$ cat src/rtl/pipeline_hazard_ctrl_pkg.sv
// Shared types and encodings for the pipeline hazard controller.
package pipeline_hazard_ctrl_pkg;

    typedef enum logic [1:0] {
        StRun     = 2'd0,
        StLuStall = 2'd1,
        StMemWait = 2'd2,
        StFlush   = 2'd3
    } hz_state_t;

    localparam logic [1:0] FWD_RF  = 2'b00;
    localparam logic [1:0] FWD_EX  = 2'b01;
    localparam logic [1:0] FWD_MEM = 2'b10;

    typedef struct packed {
        logic [4:0] rd;
        logic       wr_en;
        logic       mem_en;
        logic       mem_wr;
    } shadow_t;

    localparam int unsigned SHADOW_W = $bits(shadow_t);

    function automatic logic is_load(input shadow_t s);
        return s.mem_en & ~s.mem_wr;
    endfunction

endpackage

$ cat src/rtl/pipeline_hazard_ctrl_fwd_match.sv
// Forwarding select for one ALU operand; EX result beats MEM/WB, x0 never forwarded.
module hz_fwd_match
    import pipeline_hazard_ctrl_pkg::*;
(
    input  logic [4:0] rs,
    input  logic       used,
    input  logic [4:0] ex_rd,
    input  logic       ex_wr_en,
    input  logic       ex_load,
    input  logic [4:0] mem_rd,
    input  logic       mem_wr_en,
    output logic [1:0] fwd_sel
);

    always_comb begin
        fwd_sel = FWD_RF;
        if (used && rs != 5'd0) begin
            // A load in EX has no result yet; the load-use stall covers that case.
            if (ex_wr_en && !ex_load && ex_rd == rs) begin
                fwd_sel = FWD_EX;
            end else if (mem_wr_en && mem_rd == rs) begin
                fwd_sel = FWD_MEM;
            end
        end
    end

endmodule

$ cat src/rtl/pipeline_hazard_ctrl.sv
// Hazard/stall controller: forwarding selects, load-use stalls, branch flushes,
// memory-wait freezes and a saturating stall-cycle counter.
module pipeline_hazard_ctrl
    import pipeline_hazard_ctrl_pkg::*;
#(
    parameter int unsigned CNT_W = 16
) (
    input  logic             clk,
    input  logic             rst,
    input  logic [4:0]       ID_rs1_sel,
    input  logic [4:0]       ID_rs2_sel,
    input  logic             ID_rs1_used,
    input  logic             ID_rs2_used,
    input  logic [4:0]       ID_rd_sel,
    input  logic             ID_wr_en,
    input  logic             ID_mem_en,
    input  logic             ID_mem_wr,
    input  logic             EX_branch_taken,
    input  logic             MEM_ready,
    output logic             PC_stall,
    output logic             IF_stall,
    output logic             IF_flush,
    output logic             ID_bubble,
    output logic             PIPE_freeze,
    output logic [1:0]       fwd_rs1_sel,
    output logic [1:0]       fwd_rs2_sel,
    output logic [1:0]       hz_state,
    output logic [CNT_W-1:0] stall_cnt
);

    shadow_t   ex_q, mem_q, id_sh;
    hz_state_t state_q, state_d;
    logic [CNT_W-1:0] cnt_q;
    logic freeze, load_use, stall_any;

    assign id_sh = '{rd: ID_rd_sel, wr_en: ID_wr_en, mem_en: ID_mem_en, mem_wr: ID_mem_wr};

    assign freeze   = mem_q.mem_en & ~MEM_ready;
    assign load_use = is_load(ex_q) & ex_q.wr_en & (ex_q.rd != 5'd0) &
                      ((ID_rs1_used & (ID_rs1_sel == ex_q.rd)) |
                       (ID_rs2_used & (ID_rs2_sel == ex_q.rd)));

    always_comb begin
        PC_stall    = 1'b0;
        IF_stall    = 1'b0;
        IF_flush    = 1'b0;
        ID_bubble   = 1'b0;
        PIPE_freeze = 1'b0;
        state_d     = StRun;
        if (freeze) begin
            PIPE_freeze = 1'b1;
            PC_stall    = 1'b1;
            IF_stall    = 1'b1;
            state_d     = StMemWait;
        end else if (EX_branch_taken) begin
            // ID holds a wrong-path instruction, so any load-use on it is moot.
            IF_flush  = 1'b1;
            ID_bubble = 1'b1;
            state_d   = StFlush;
        end else if (load_use) begin
            PC_stall  = 1'b1;
            IF_stall  = 1'b1;
            ID_bubble = 1'b1;
            state_d   = StLuStall;
        end
    end

    assign stall_any = PC_stall | IF_flush | ID_bubble | PIPE_freeze;

    always_ff @(posedge clk or posedge rst) begin
        if (rst) begin
            ex_q    <= '0;
            mem_q   <= '0;
            state_q <= StRun;
            cnt_q   <= '0;
        end else begin
            state_q <= state_d;
            if (!freeze) begin
                mem_q <= ex_q;
                ex_q  <= ID_bubble ? '0 : id_sh;
            end
            if (stall_any && cnt_q != {CNT_W{1'b1}}) begin
                cnt_q <= cnt_q + 1'b1;
            end
        end
    end

    hz_fwd_match u_fwd_rs1 (
        .rs        (ID_rs1_sel),
        .used      (ID_rs1_used),
        .ex_rd     (ex_q.rd),
        .ex_wr_en  (ex_q.wr_en),
        .ex_load   (is_load(ex_q)),
        .mem_rd    (mem_q.rd),
        .mem_wr_en (mem_q.wr_en),
        .fwd_sel   (fwd_rs1_sel)
    );

    hz_fwd_match u_fwd_rs2 (
        .rs        (ID_rs2_sel),
        .used      (ID_rs2_used),
        .ex_rd     (ex_q.rd),
        .ex_wr_en  (ex_q.wr_en),
        .ex_load   (is_load(ex_q)),
        .mem_rd    (mem_q.rd),
        .mem_wr_en (mem_q.wr_en),
        .fwd_sel   (fwd_rs2_sel)
    );

    assign hz_state  = state_q;
    assign stall_cnt = cnt_q;

endmodule

$ cat config.mk
export PLATFORM = ihp-sg13g2
export DESIGN_NAME = pipeline_hazard_ctrl
export DESIGN_NICKNAME = d
export VERILOG_FILES = /design/src/rtl/pipeline_hazard_ctrl_pkg.sv /design/src/rtl/pipeline_hazard_ctrl_fwd_match.sv /design/src/rtl/pipeline_hazard_ctrl.sv
export SDC_FILE = /design/constraint.sdc
export NUM_CORES = 1
export LEC_CHECK = 0
export BUFFER_PORTS_ARGS = -buffer_cell sg13g2_buf_1
export CAP_MARGIN = 20
export CORE_MARGIN = 22
export CORE_UTILIZATION = 25
export DETAILED_ROUTE_END_ITERATION = 16
export PLACE_DENSITY = 0.44
export SYNTH_ARGS = -nofsm -noshare
export SYNTH_HDL_FRONTEND = slang
export SYNTH_SLANG_ARGS = --single-unit
$ cat constraint.sdc
create_clock -name clk -period 2.1 [get_ports clk]
set_clock_uncertainty 0.05 [all_clocks]
set_input_delay 0.525 -clock clk [delete_from_list [all_inputs] [get_ports clk]]
set_output_delay 0.525 -clock clk [all_outputs]
set_load 0.05 [all_outputs]
Word level (Yosys, flattened, before mapping)
Cells that the tools add are included.
{"block": "totals", "register_bits": 33, "in_bits": 24, "elab_cells": 60}
{"block": "op_classes", "addsub": 1, "n_eq_ne": 7, "n_mux": 18, "bitwise_logic": 13, "reduce_logical": 12}
{"cell": "$eq 5x5->1", "n": 6}
{"cell": "$add 16x1->16 const B", "n": 1}
{"cell": "$mux 2", "n": 8}
{"cell": "$ne 16x16->1 const B", "n": 1}
{"cell": "$reduce_bool 5->1", "n": 3}
{"cell": "$mux 1", "n": 9}
{"cell": "$logic_and 1x1->1", "n": 8}
{"cell": "$mux 8", "n": 1}
{"cell": "$and 1x1->1", "n": 7}
{"cell": "$or 1x1->1", "n": 4}
{"cell": "$not 1->1", "n": 2}
{"cell": "$logic_not 1->1", "n": 1}

Logic depth before layout (Yosys ltp)
Gate-level depths: netlist (run 1).
{"block": "logic_depth", "word_depth": 12, "ltp_mapped": 8}

By module
From an unflattened synthesis (run 1), not the netlist that was laid out.
{"block": "hier_totals", "hier_cells": 192, "area_unflattened_um2": 3387.4}
{"module": "pipeline_hazard_ctrl", "n_inst": 1, "cells_per_inst": 154, "area_each_um2": 2890.3, "seq_area_each_um2": 1616.6}
{"module": "hz_fwd_match", "n_inst": 2, "cells_per_inst": 19, "area_each_um2": 248.6, "seq_area_each_um2": 0.0}

Least setup slack after synthesis (run 1)
OpenSTA, ideal clock, no wires.
{"block": "synth_timing", "path_type": "input -> output", "startpoint": "in MEM_ready", "endpoint": "out PC_stall", "arrival_ps": 1618, "required_time_ps": 1525, "slack_ps": -93, "cell_stages": 5, "path_cell_list": "nand2b_1 inv_1 buf_1 or2_1 buf_1"}
{"block": "synth_between", "elab_chain_cells": 3}
{"element": "start: declaration", "line_no": "pipeline_hazard_ctrl.sv:19", "source": "input logic MEM_ready,"}
{"element": "$not 1->1", "line_no": "pipeline_hazard_ctrl.sv:38", "source": "assign freeze = mem_q.mem_en & ~MEM_ready;"}
{"element": "$and 1x1->1", "line_no": "pipeline_hazard_ctrl.sv:38"}
{"element": "$mux 1"}
{"element": "end: declaration", "line_no": "pipeline_hazard_ctrl.sv:20", "source": "output logic PC_stall,"}
No other way between the ends.

Worst setup path after layout (run 1)
{"block": "layout_timing", "startpoint": "in ID_rs1_sel[4]", "endpoint": "out ID_bubble"}
{"block": "layout_between", "elab_chain_cells": 7}
{"element": "start: declaration", "line_no": "pipeline_hazard_ctrl.sv:10", "source": "input logic [4:0] ID_rs1_sel,"}
{"element": "$eq 5x5->1", "line_no": "pipeline_hazard_ctrl.sv:40", "source": "((ID_rs1_used & (ID_rs1_sel == ex_q.rd)) |"}
{"element": "$and 1x1->1", "line_no": "pipeline_hazard_ctrl.sv:40"}
{"element": "$or 1x1->1", "line_no": "pipeline_hazard_ctrl.sv:40"}
{"element": "$and 1x1->1", "line_no": "pipeline_hazard_ctrl.sv:39", "source": "assign load_use = is_load(ex_q) & ex_q.wr_en & (ex_q.rd != 5'd0) &"}
{"element": "$mux 1", "line_no": "pipeline_hazard_ctrl.sv:60", "source": "end else if (load_use) begin"}
{"element": "$mux 1", "line_no": "pipeline_hazard_ctrl.sv:55", "source": "end else if (EX_branch_taken) begin"}
{"element": "$mux 1", "line_no": "pipeline_hazard_ctrl.sv:50", "source": "if (freeze) begin"}
{"element": "end: declaration", "line_no": "pipeline_hazard_ctrl.sv:23", "source": "output logic ID_bubble,"}
No other way between the ends.

==> impl_metrics.ini, run 1 <==
[cts]
numCtsBuffers = 9
h-tree-depth = 3
cts_sinks = 33
clockBufferDepth = 2
clkLatencyLatePin_ps = 220
ctsHoldBuffers = 0
clk_pin_slew_ps = 40
cts_root_buffer = buf_4
cts_tree = built

[timing]
worst_slew_pin_slew_ps = 245
fin_tns_setup_ps = 0
timing.fmax_mhz = 502
period_share_pct = 94.8
finalHoldViolCount = 0
maxSlewViolCount = 0
slew_headroom_pct = 90.2
period_needed_ps = 1990
rsz0062_at_grt = no
finalSetupViolCount = 0
drv_fanout = 0

[yosys]
synthesis.nets = 210
yosysUniqueCellTypes = 24
ys_warn_count = 1
ys_seq_area_share_pct = 50.2
syn_area_per_cell_um2 = 17.3
syn_area_um2 = 3220
ys_seq_elements = 33
synthCells = 186

[die]
start_util_pct = 25.9
dieArea_um2 = 24800
io_pins = 51
die_width_um = 158
taps = 0
core_area_um2 = 12400
die-height_um = 158
core.rowCount = 29

[global_route]
grt_pass1_wl_um = 10800
grt_max_degree = 9
grt_util_metal2_pct = 9.13
groute.layer.metal3.usage_pct = 7.38
gr-total-overflow = 0
antenna_found_initial = 0
grt.busiest_layer = Metal2
first_global_vias = 1621
grt_util_metal4_pct = 0
grt.total_usage_pct = 4.08

[flow_run]
maxCapViolations = 0

[routing]
ant_nets = 0
remaining_drc_errors = 0
wl_um = 6900
metal4_length_um = 0
avgRoutedWirePerCell_um = 26.4
wl_metal2_um = 3280
dr.pass1.iters = 4
initialDrtViolationCount = 31
wl_metal3_um = 3620
viasPerCell = 5.54
vias = 1446

[place]
port_buffers = 50
dp_hpwl_um = 5620
place_area_um2 = 3670
gp_congestion = 0.505
dpl.cell_count = 243

[worst_setup_path]
critPathMaxFanout = 3
worstReg2RegStart = ex_q[6]
worstPathRequired_ps = 1520
crit_arrival_ps = 1420
r2r_cells = 9
critPathLaunchType = primary input
r2r_slack_ps = 510
endpoint_kind = output port
r2r_end = stall_cnt[12]
path_class = primary input to output port

[final_layout]
fillers = 861
design_area_um2 = 3870
areaGrowthSynthToFinish_pct = 20.1
layout.cells.non_filler = 261
layout.nets = 280
antenna_cells = 0
layout-drive-gt1-share_pct = 6.51

[outcome]
status = finished clean

[worst_hold_path]
hold_end = ex_q[0]
worstHoldStart = ex_q[0]
worstHoldPathCells = 2
min_path_type = flip-flop to flip-flop

[power]
power_density_nw_per_um2 = 448
p_leak_uw = 0.543
irDropWorstVdd_mv = 3.64
cell usage after synthesis:
cell type  count  share of area, %
xor2_1        11               5.0
buf_8          1              0.73
buf_4          2              0.90
mux2_1         7               3.9
nor3_1         5               1.4
nand2b_1       3              0.85
nor2_1        10               2.3
dfrbpq_1      33                50
o21ai_1       15               4.2
or4_1          2              0.90
buf_1          4              0.90
or2_1          1              0.28
xnor2_1       18               8.1
nor2b_1        2              0.56
nand4_1       10               3.4
nand2_1       21               4.7
a21oi_1        4               1.1
and2_1         7               2.0
inv_1         12               2.0
nand3_1        8               2.3
nor4_1         1              0.34
a22oi_1        2              0.67
and4_2         2               1.0
and4_1         5               2.3
logic make-up after synthesis:
logic type / synth area share (%)
mux: 3.94
compound gates: 6.03
buf+inv: 4.56
simple gates: 22.2
xor+xnor: 13.1
flops: 50.2
sequential cells by signal, summed over array words and instances (netlist names):
name	cells
stall_cnt	16
ex_q	8
mem_q	7
hz_state	2
layout make-up:
class                   instances  area [um^2]  share of cell area, %
repair buffers                 66          544                   14.1
inverters                      12         65.3                   1.69
flip-flops and latches         33         1620                   41.8
clock inverters                 7         38.1                  0.985
multi-input cells             134         1470                   38.1
clock buffers                   9          131                   3.38
how the worst max path moves through the flow:
stage | end | cells after the start | slack (ps) | startpoint
final | ID_bubble | 7 | 110 | ID_rs1_sel[4]
after global routing | ID_bubble | 7 | 8 | ID_rs1_sel[3]
after CTS | ID_bubble | 7 | 30 | ID_rs1_sel[1]
after detailed placement | ID_bubble | 7 | 30 | ID_rs1_sel[1]
after global placement | ID_bubble | 7 | 70 | ID_rs2_sel[1]
after floorplan | PC_stall | 5 | 30 | MEM_ready
critical path: stages:
cell and delay, ps:
buf_1 90, xor2_1 120, nor3_1 130, a22oi_1 170, o21ai_1 140, and2_1 150, buf_8 100
where the power goes:
group / switching (uW) / internal (uW)
sequential: 65.6 / 974
clock: 160 / 167
combinational: 236 / 127
total: 462 / 1270
cell usage in the layout (no fill, tap or decap):
master,instances
a21oi_1,4
and2_1,7
nand3_1,8
nor4_1,1
buf_8,4
nor3_2,2
mux2_1,7
a22oi_1,2
xnor2_1,18
and4_1,5
dfrbpq_1,33
or2_1,1
o21ai_1,15
buf_1,62
buf_4,9
nand2_1,21
and4_2,2
inv_1,19
nor2_1,10
nand4_1,10
nor2b_1,2
nor3_1,3
or4_1,2
nand2b_1,3
xor2_1,11
layer usage:
metal	share of wire [%]	vias up
Metal4	0	0
Metal1	-	807
Metal5	0	-
Metal2	48	639
Metal3	52	0
repair_timing:
action	4_1_cts	5_1_grt
setup endpoints to repair	0	3
endpoints found under the hold margin	0	0
setup buffers	0	2
resized for setup	0	2
through the flow:
step | hold slack (ps) | power, uW | setup slack (ps) | util, %
global route | 272 | 1810 | 8.35 | 31.1
floorplan | 212 | 1300 | 34.6 | -
CTS | 243 | 1740 | 30.2 | 30.9
global placement | 228 | 1410 | 66.0 | 29.5
finish | 239 | 1730 | 109 | 31.1
detailed placement | 232 | 1410 | 33.6 | 29.5
Power figures use the tool's default switching activity.
==> run 2: changes to the inputs <==
--- a/config.mk
+++ b/config.mk
@@ -10,7 +10,9 @@
 export CORE_MARGIN = 22
 export CORE_UTILIZATION = 25
 export DETAILED_ROUTE_END_ITERATION = 16
-export PLACE_DENSITY = 0.44
+export MAX_ROUTING_LAYER = Metal4
+export PLACE_DENSITY = 0.52
+export REMOVE_ABC_BUFFERS = 1
 export SYNTH_ARGS = -nofsm -noshare
 export SYNTH_HDL_FRONTEND = slang
 export SYNTH_SLANG_ARGS = --single-unit
==> run 2 against run 1 <==
Compared with the run above: global-route usage up 1.7 points; largest power group unchanged; clock-buffer cell count stayed put; setup slack got worse by 26 ps; power is essentially flat; combinational power is essentially flat; first-iteration DRC count grew 130%.
==> impl_metrics.ini, run 2 (same netlist as run 1, synthesis figures left out) <==
[outcome]
status = finished clean

[timing]
period_share_pct = 96.0
drv_fanout = 0
finalHoldViolCount = 0
maxSlewViolCount = 0
finalSetupViolCount = 0
rsz0062_at_grt = no
worst_slew_pin_slew_ps = 347
hold_slack_ps = 239
slew_headroom_pct = 86.2
period_needed_ps = 2020
timing.fmax_mhz = 496

[worst_setup_path]
startpoint = ID_rs1_sel[3]
endpoint = ID_bubble
critPathLaunchType = primary input
r2r_cells = 7
critPathMaxFanout = 3
path_class = primary input to output port
worstPathRequired_ps = 1520
endpoint_kind = output port
crit_arrival_ps = 1440
r2r_slack_ps = 440
r2r_end = stall_cnt[3]
worstReg2RegStart = stall_cnt[2]

[final_layout]
layout.cells.non_filler = 261
fin_util_pct = 31.2
layout-drive-gt1-share_pct = 7.66
layout_commonest_cell = buf_1
layout_common_cells = buf_1 (59), dfrbpq_1 (33), nand2_1 (21)
largest_reg_flops = 16
fillers = 858
antenna_cells = 0
design_area_um2 = 3880
layout.nets = 280
areaGrowthSynthToFinish_pct = 20.4

[cts]
h-tree-depth = 3
clkLatencyLatePin_ps = 220
cts_root_buffer = buf_4
clockBufferDepth = 2
cts_tree = built
cts_sinks = 33
clk_pin_slew_ps = 40
numCtsBuffers = 9

[die]
core_area_um2 = 12400
start_util_pct = 25.9
taps = 0
die_width_um = 158
core.rowCount = 29
io_pins = 51
dieArea_um2 = 24800
die-height_um = 158

[routing]
dr.pass1.iters = 4
viasPerCell = 5.52
vias = 1441
wl_um = 6930
initialDrtViolationCount = 71
avgRoutedWirePerCell_um = 26.6
wl_metal3_um = 3540
metal4_length_um = 14
wl_metal2_um = 3370
remaining_drc_errors = 0
ant_nets = 0

[global_route]
grt_util_metal2_pct = 9.21
grt_max_degree = 9
groute.layer.metal3.usage_pct = 7.55
antenna_found_initial = 0
grt.busiest_layer = Metal2
gr-total-overflow = 0
grt.total_usage_pct = 5.77
first_global_vias = 1676
grt_util_metal4_pct = 0
grt_pass1_wl_um = 11000

[place]
gp_congestion = 0.622
port_buffers = 50
dpl.cell_count = 244
place_area_um2 = 3680
dp_hpwl_um = 5730

[power]
p_leak_uw = 0.543
power_density_nw_per_um2 = 446
irDropWorstVdd_mv = 2.33

[worst_hold_path]
min_path_type = flip-flop to flip-flop

[flow_run]
maxCapViolations = 0
run 2: routing by layer:
layer / up-vias / share of wire (%)
Metal5: - / 0
Metal3: 6 / 51
Metal1: 811 / -
Metal2: 624 / 49
Metal4: 0 / 0.20
run 2: worst min-delay path by stage:
stage | startpoint | cells past startpoint | end
6_report | ex_q[0] | 2 | ex_q[0]
5_1_grt | ex_q[0] | 2 | ex_q[0]
4_1_cts | ex_q[0] | 2 | ex_q[0]
3_5_place_dp | ex_q[0] | 2 | ex_q[0]
3_3_place_gp | ex_q[0] | 2 | ex_q[0]
2_1_floorplan | ex_q[0] | 2 | ex_q[0]
run 2: timing repair:
item,4_1_cts,5_1_grt
cloned,0,0
pin swaps,1,1
gates resized for setup,0,2
endpoints found under the setup margin,1,3
setup buffers,0,1
hold buffers,0,0
run 2: power by group:
| group | internal [uW] | total (uW) | switching (uW) |
|---|---|---|---|
| sequential | 974 | 1040 | 67.0 |
| combinational | 128 | 361 | 233 |
| clock | 167 | 327 | 160 |
| total | 1270 | 1730 | 460 |
run 2: worst max-delay path, cell delays in order:
cell and delay (ps):
buf_1 90, xor2_1 120, nor3_1 150, a22oi_1 110, buf_4 100, o21ai_1 110, and2_1 150, buf_8 100
run 2: area by class of cell:
class / instances / area (um^2) / share of cell area [%]
multi-input combinational: 134 / 1470 / 38.0
timing repair buffer: 66 / 555 / 14.3
sequential: 33 / 1620 / 41.7
inverter: 12 / 65.3 / 1.68
clock inverter: 7 / 38.1 / 0.983
clock buffer: 9 / 131 / 3.37
run 2: through the flow:
step / worst slack (ps) / TNS [ps] / total power, uW
floorplan: -147 / -334 / 1290
global placement: 27.4 / 0 / 1410
detailed placement: -8.29 / -8.29 / 1420
CTS: 2.76 / 0 / 1750
global route: 26.5 / 0 / 1810
finish: 83.5 / 0 / 1730
==> run 3: changes to the inputs <==
--- a/config.mk
+++ b/config.mk
@@ -10,9 +10,9 @@
 export CORE_MARGIN = 22
 export CORE_UTILIZATION = 25
 export DETAILED_ROUTE_END_ITERATION = 16
-export MAX_ROUTING_LAYER = Metal4
 export PLACE_DENSITY = 0.52
 export REMOVE_ABC_BUFFERS = 1
+export SKIP_LAST_GASP = 1
 export SYNTH_ARGS = -nofsm -noshare
 export SYNTH_HDL_FRONTEND = slang
 export SYNTH_SLANG_ARGS = --single-unit
==> run 3 against run 2 <==
Compared with the run above: first-iteration DRC count is 5.6% lower; die area stayed put; hold slack worse by 1.7 ps; critical endpoint unchanged; largest power group unchanged; final area stayed put; via count is 0.56% lower; largest cell class unchanged; sequential power hardly changed; clock power hardly changed; sequential share of layout area stayed put; setup slack hardly changed.
==> impl_metrics.ini, run 3 (same netlist as run 1, synthesis figures left out) <==
[outcome]
status = finished clean

[timing]
drv_fanout = 0
period_share_pct = 96.0
period_needed_ps = 2020
slew_headroom_pct = 86.2
worst_slew_pin_slew_ps = 347
timing.fmax_mhz = 496
finalHoldViolCount = 0
maxSlewViolCount = 0
rsz0062_at_grt = no
finalSetupViolCount = 0

[die]
die_width_um = 158
start_util_pct = 25.9
core.rowCount = 29
taps = 0
die-height_um = 158
io_pins = 51
dieArea_um2 = 24800
core_area_um2 = 12400

[global_route]
grt.total_usage_pct = 4.14
grt_pass1_wl_um = 10900
antenna_found_initial = 0
gr-total-overflow = 0
first_global_vias = 1661
grt_max_degree = 9

[power]
power.total_uw = 1730
p_leak_uw = 0.543
irDropWorstVdd_mv = 2.33
power_density_nw_per_um2 = 446

[worst_setup_path]
crit_arrival_ps = 1440
r2r_cells = 7
r2r_slack_ps = 440
path_class = primary input to output port
endpoint_kind = output port
critPathLaunchType = primary input
critPathMaxFanout = 3
path_cells = buf_1 > xor2_1 > nor3_1 > a22oi_1 > buf_4 > o21ai_1 > and2_1 > buf_8
cp_slowest_cell = nor3_1
r2r_end = stall_cnt[3]
slowest_delay_ps = 150
worstPathRequired_ps = 1520
worstReg2RegStart = stall_cnt[2]

[worst_hold_path]
hold_end = ex_q[0]
worstHoldStart = ex_q[0]
worstHoldPathCells = 2
min_path_type = flip-flop to flip-flop

[final_layout]
layout_common_cells = buf_1 (59), dfrbpq_1 (33), nand2_1 (21)
areaGrowthSynthToFinish_pct = 20.4
layout_commonest_cell = buf_1
layout-drive-gt1-share_pct = 7.66
antenna_cells = 0
largest_reg_flops = 16
layout.nets = 280
fin_util_pct = 31.2

[cts]
cts_tree = built
cts_sinks = 33
numCtsBuffers = 9
clockBufferDepth = 2
h-tree-depth = 3
clk_pin_slew_ps = 40
clkLatencyLatePin_ps = 220
cts_root_buffer = buf_4

[routing]
dr.pass1.iters = 4
viasPerCell = 5.49
remaining_drc_errors = 0
initialDrtViolationCount = 67
wl_um = 6930
ant_nets = 0
vias = 1433
avgRoutedWirePerCell_um = 26.6

[flow_run]
maxCapViolations = 0

[place]
dp_hpwl_um = 5730
gp_congestion = 0.503
port_buffers = 50
==> run 3: cell counts in the layout (fill, tap and decap cells not counted) <==
Identical to the previous run, type by type.
==> run 3: worst max-delay path: cells and delay by family <==
kind | cells | cell delay [ps]
AOI/OAI and AO/OA | 2 | 220
buffers and inverters | 3 | 280
xor gates and xnor gates | 1 | 120
and+or+nand+nor | 2 | 300
==> run 3: worst max-delay path by stage <==
stage | from | end | slack [ps] | cells past startpoint
after floorplan | MEM_ready | IF_stall | -150 | 3
after global placement | ID_rs1_sel[1] | ID_bubble | 30 | 7
after detailed placement | ID_rs1_sel[0] | ID_bubble | -8 | 7
after CTS | ID_rs1_sel[0] | ID_bubble | 3 | 7
after global routing | ID_rs1_sel[3] | ID_bubble | 30 | 8
final | ID_rs1_sel[3] | ID_bubble | 80 | 8
==> run 3: metal layers <==
layer	vias to the layer above	routed length [um]	global-route usage, %
Metal1	809	-	-
Metal2	618	3380	9.09
Metal3	6	3540	7.61
Metal4	0	15	0
Metal5	-	0	0
==> run 3: stage by stage <==
stage / setup slack (ps) / setup TNS (ps) / instances / hold WS, ps / area, um^2
after floorplan: -147 / -334 / 179 / 212 / 3140
after global placement: 27.4 / 0 / 244 / 224 / 3680
after detailed placement: -8.29 / -8.29 / 244 / 227 / 3680
after CTS: 2.76 / 0 / 260 / 239 / 3850
after global routing: 26.5 / 0 / 261 / 261 / 3880
final: 83.2 / 0 / 261 / 237 / 3880
==> run 3: cell type report <==
cell class	instances	area [um^2]
Clock buffer	9	131
Clock inverter	7	38.1
Fill cell	858	8540
Inverter	12	65.3
Multi-Input combinational cell	134	1470
Sequential cell	33	1620
Timing Repair Buffer	66	555
==> run 3: where the power goes <==
group	total, uW	switching, uW	internal (uW)
combinational	361	233	128
sequential	1040	66.6	974
clock	327	160	167
==> run 3: repair_timing <==
action | 4_1_cts | 5_1_grt
setup buffers | 0 | 1
pin swaps | 1 | 1
setup endpoints to repair | 1 | 3
hold buffers | 0 | 0
resized for setup | 0 | 2
